===== src/rtl/sdlc_deframer.sv =====
// SDLC receive deframer: flag/abort detection, zero-bit unstuffing, byte assembly.
// Define SDLC_NRZI_EN to decode NRZI line bits before deframing.
module sdlc_deframer #(
  parameter int MIN_BYTES = 4
) (
  input  logic       clk,
  input  logic       reset,
  input  logic       bit_in,
  input  logic       bit_en,
  output logic [7:0] rx_byte,
  output logic       rx_valid,
  output logic       rx_sof,
  output logic       rx_eof,
  output logic       rx_err
);

  localparam int BCW = (MIN_BYTES < 1) ? 1 : $clog2(MIN_BYTES + 1);
  localparam logic [BCW-1:0] MINB = BCW'(MIN_BYTES);

  typedef enum logic {HUNT, FRAME} state_t;

  state_t         state, state_nx;
  logic [2:0]     ones_cnt;
  logic [2:0]     bit_cnt;
  logic [BCW-1:0] byte_cnt;
  logic [7:0]     shreg;
  logic [7:0]     hold;
  logic           hold_full;
  logic           first;
  logic           dec;
  logic           flag, abort, stuff, data;
  logic           pending;
  logic [7:0]     sh_nx;

`ifdef SDLC_NRZI_EN
  logic nrzi_ref;

  always_ff @(posedge clk or posedge reset) begin
    if (reset)       nrzi_ref <= 1'b1;
    else if (bit_en) nrzi_ref <= bit_in;
  end

  assign dec = (bit_in == nrzi_ref);
`else
  assign dec = bit_in;
`endif

  assign sh_nx = {dec, shreg[7:1]};

  always_ff @(posedge clk or posedge reset) begin
    if (reset) state <= HUNT;
    else       state <= state_nx;
  end

  always_comb begin
    flag     = 1'b0;
    abort    = 1'b0;
    stuff    = 1'b0;
    data     = 1'b0;
    pending  = hold_full || (byte_cnt != '0);
    state_nx = state;
    if (bit_en) begin
      flag  = !dec && (ones_cnt == 3'd6);
      abort =  dec && (ones_cnt == 3'd6);
      stuff = !dec && (ones_cnt == 3'd5);
      unique case (state)
        HUNT: if (flag) state_nx = FRAME;
        FRAME: begin
          if (abort) state_nx = HUNT;
          data = !flag && !abort && !stuff;
        end
        default: state_nx = HUNT;
      endcase
    end
  end

  always_ff @(posedge clk or posedge reset) begin
    if (reset) begin
      ones_cnt  <= '0;
      bit_cnt   <= '0;
      byte_cnt  <= '0;
      shreg     <= '0;
      hold      <= '0;
      hold_full <= 1'b0;
      first     <= 1'b0;
      rx_byte   <= '0;
      rx_valid  <= 1'b0;
      rx_sof    <= 1'b0;
      rx_eof    <= 1'b0;
      rx_err    <= 1'b0;
    end else begin
      rx_valid <= 1'b0;
      rx_sof   <= 1'b0;
      rx_eof   <= 1'b0;
      rx_err   <= 1'b0;
      if (bit_en) begin
        if (!dec)                   ones_cnt <= '0;
        else if (ones_cnt != 3'd7)  ones_cnt <= ones_cnt + 3'd1;
        unique case (1'b1)
          flag: begin
            bit_cnt   <= '0;
            byte_cnt  <= '0;
            hold_full <= 1'b0;
            first     <= 1'b1;
            if (state == FRAME) begin
              // Flag's leading 0111111 landed in the assembler: a clean
              // close leaves exactly seven bits after the held byte.
              if (bit_cnt == 3'd7 && hold_full) begin
                rx_byte  <= hold;
                rx_valid <= 1'b1;
                rx_sof   <= first;
                rx_eof   <= 1'b1;
                rx_err   <= (byte_cnt < MINB);
              end else if (pending) begin
                rx_err <= 1'b1;
              end
            end
          end
          abort: begin
            bit_cnt   <= '0;
            byte_cnt  <= '0;
            hold_full <= 1'b0;
            if (state == FRAME && pending) rx_err <= 1'b1;
          end
          data: begin
            shreg   <= sh_nx;
            bit_cnt <= bit_cnt + 3'd1;
            if (bit_cnt == 3'd7) begin
              hold      <= sh_nx;
              hold_full <= 1'b1;
              if (byte_cnt != MINB) byte_cnt <= byte_cnt + BCW'(1);
              if (hold_full) begin
                rx_byte  <= hold;
                rx_valid <= 1'b1;
                rx_sof   <= first;
                first    <= 1'b0;
              end
            end
          end
          default: ;
        endcase
      end
    end
  end

endmodule


===== config.mk =====
export PLATFORM = asap7
export DESIGN_NAME = sdlc_deframer
export DESIGN_NICKNAME = d
export VERILOG_FILES = /design/src/rtl/sdlc_deframer.sv
export SDC_FILE = /design/constraint.sdc
export NUM_CORES = 1
export LEC_CHECK = 0
export ABC_CLOCK_PERIOD_IN_PS = 1090
export BUFFER_PORTS_ARGS = -buffer_cell BUFx2_ASAP7_75t_R
export CORE_MARGIN = 2
export CORE_UTILIZATION = 55
export CORNER = WC
export CTS_BUF_LIST = BUFx8_ASAP7_75t_R BUFx16f_ASAP7_75t_R
export CTS_CLUSTER_SIZE = 16
export DETAILED_ROUTE_END_ITERATION = 8
export PLACE_DENSITY = 0.8
export SYNTH_ARGS = -nofsm -noshare
export SYNTH_HDL_FRONTEND = slang
export SYNTH_SLANG_ARGS = --single-unit
export TNS_END_PERCENT = 20

===== constraint.sdc =====
# times in ps, capacitances in fF
create_clock -name clk -period 1090 [get_ports clk]
set_clock_uncertainty 5 [all_clocks]
set_input_delay 163.5 -clock clk [delete_from_list [all_inputs] [get_ports clk]]
set_output_delay 163.5 -clock clk [all_outputs]
set_load 1 [all_outputs]

==> flow_summary.ini <==
[drt]
drcViolationCount = 0
vias = 1590
avgRoutedWirePerCell_um = 1.37
m2_length_um = 160
routed-wl-m4_um = 29
drt-total-wl_um = 380
drt_iter0_markers = 39
vias_per_cell = 5.74
detail-route-antenna-nets = 0
wl_m3_um = 177
dr.pass1.iters = 3
top_layer = M5

[synthesis]
ys_seq_elements = 39
ys_types = 31
ys.flop_type = DFFASRHQNx1
ys_seq_area_share_pct = 55.0
syn-mean-instance-area_sq_um = 0.155
synth_area_sq_um = 26.9
async_reset_ff_share_pct = 100
yosysWarnings = 1
synth_cells = 174

[finish]
seqCellArea_sq_um = 14.8
layout_common_cells = 39 x DFFASRHQNx1, 39 x TIEHIx1, 31 x INVx1
fin_cells = 277
drive_gt1_share_pct = 28.6
fillers = 244
final_util_pct = 66.9
multi_input_area_sq_um = 9.30
n_antenna_cell = 0
areaGrowthSynthToFinish_pct = 16.1
nets = 230

[global_route]
gr-total-overflow = 0
grt_pass1_vias = 1390
grt_pass1_wl_um = 637
grtUsageTotal_pct = 3.98
grt_max_degree = 40

[timing]
finalHoldViolCount = 0
tns_ps = 0
finalCritPeriodShare_pct = 46.4
slew_headroom_pct = 20.0
rsz0062_at_grt = no
setup_ws_ps = 584
layout_min_cycle_time_ps = 506
fmax_ghz = 1.98
final_max_slew_viol_count = 0
tightest_slew_ps = 256
setup_viol = 0

[clock_tree]
cts_tree = built
clkLatencyLatePin_ps = 67
cts_root_buf = BUFx8
cts.reportedPaths.clkPinSlew_ps = 22
cts.htree.levels = 2
cts-buffers-inserted = 5
clock_path_buffers = 2
ctsResizeCount = 0
clkSinkCount = 39
holdBufCountCts = 0
postCtsSetupBuffers = 0

[critical_path]
critPathArrivalTime_ps = 537
reg2reg_to = byte_cnt[1]
ff2ff_path_depth = 5
cp-start-kind = input pin
reg2reg_slack_ps = 587
cp-startpoint = bit_in
critPathKind = in -> reg
cp_max_fo = 20
path_cells = BUFx2, INVx5, AND4x2, OR4x1, OR3x1, AND3x2
crit_slowest_cell = OR4x1
max_stage_delay_ps = 132
r2r-start = ones_cnt[0]
end_kind = flip-flop
crit_path_end = byte_cnt[1]
required_ps = 1122

[power]
netSwitchingFraction_pct = 30.0
power_density_nw_per_um2 = 4230
clock_power_share_pct = 20.9
ir_drop_v = 0.000885
power_switching_uw = 39.7
cellLeakagePower_nw = 287
p_seq_share_pct = 47.3
p_int_uw = 92.0
power.total_uw = 132
combPwrFrac_pct = 31.9

[floorplanning]
pin_count = 16
die_h_um = 11.0
core_area_sq_um = 46.7
start_util_pct = 57.7
rows = 25
die_area_sq_um = 121
die_x_um = 11.0

[placed_design]
port_buffers = 15
dp_slack_ps = 512
place_inst = 269
hpwl_um = 266
routabilityCongestion = 0.518

[min_path]
worstHoldPathType = reg -> reg

[job]
max-cap-violations = 0

[outcome]
status = completed
-- flip-flops by register name (all words and copies together) (netlist names) --
signal     flops
state          1
hold           8
bit_cnt        3
first          1
rx_eof         1
byte_cnt       3
rx_err         1
shreg          7
ones_cnt       3
hold_full      1
rx_valid       1
rx_byte        8
rx_sof         1
-- final cells by class --
| type | count | area share [%] |
|---|---|---|
| tap | 50 | 4.67 |
| inverter | 34 | 5.18 |
| sequential | 39 | 47.3 |
| tie | 39 | 5.46 |
| clock inverter | 1 | 0.140 |
| clock buffer | 7 | 3.92 |
| timing repair buffer | 15 | 3.50 |
| multi-input combinational | 92 | 29.8 |
-- cells by family after synthesis --
| logic type | count (synthesis) | synth area share (%) |
|---|---|---|
| AOI/OAI and AO/OA | 38 | 15.4 |
| DFF | 39 | 55.0 |
| xor gates and xnor gates | 1 | 0.596 |
| buffers and inverters | 42 | 10.3 |
| and+or+nand+nor | 53 | 18.5 |
| other | 1 | 0.163 |
-- critical path: cells and delay by family --
family        cells  cell delay, ps
buf+inv           2              62
simple gates      4             307
-- Yosys cell counts (all sizes together) (5+ instances only) --
cell type | instances | area (sq um)
AND2 | 11 | 0.962
AO21 | 5 | 0.437
AOI21 | 8 | 0.933
BUF | 8 | 1.17
DFFASRHQN | 39 | 14.8
INV | 34 | 1.60
NAND2 | 15 | 1.37
OA21 | 17 | 1.74
OR3 | 7 | 0.612
OR4 | 5 | 0.525
-- power by group through the flow --
stage                     sequential [mW]  clock [mW]  combinational, mW
after global routing               0.0633      0.0291             0.0446
after detailed placement           0.0631           0             0.0422
after floorplan                    0.0617           0             0.0377
after global placement             0.0630           0             0.0419
after CTS                          0.0624      0.0280             0.0425
final                              0.0624      0.0275             0.0420
-- layer usage --
layer / vias up / track usage (%)
M5: 0 / 1.62
M1: 617 / -
M3: 70 / 7.12
M4: 12 / 1.61
M2: 891 / 9.25
M6: 0 / 0
M7: - / 0
-- worst min-delay path by stage --
stage | start | end | slack, ps | depth (start not counted)
3_5_place_dp | hold[6] | rx_byte[6] | 80 | 1
2_1_floorplan | hold[6] | rx_byte[6] | 74 | 1
6_report | hold[1] | rx_byte[1] | 80 | 1
5_1_grt | hold[6] | rx_byte[6] | 80 | 1
3_3_place_gp | hold[6] | rx_byte[6] | 78 | 1
4_1_cts | hold[6] | rx_byte[6] | 80 | 1
-- metrics by stage --
step                      hold WS (ps)  cell area [sq um]
after floorplan                   74.4               28.6
after global placement            77.7               30.0
after detailed placement          79.9               30.0
after CTS                         79.8               31.2
after global routing              80.3               31.2
final                             80.0               31.2
Power figures use the tool's default switching activity.
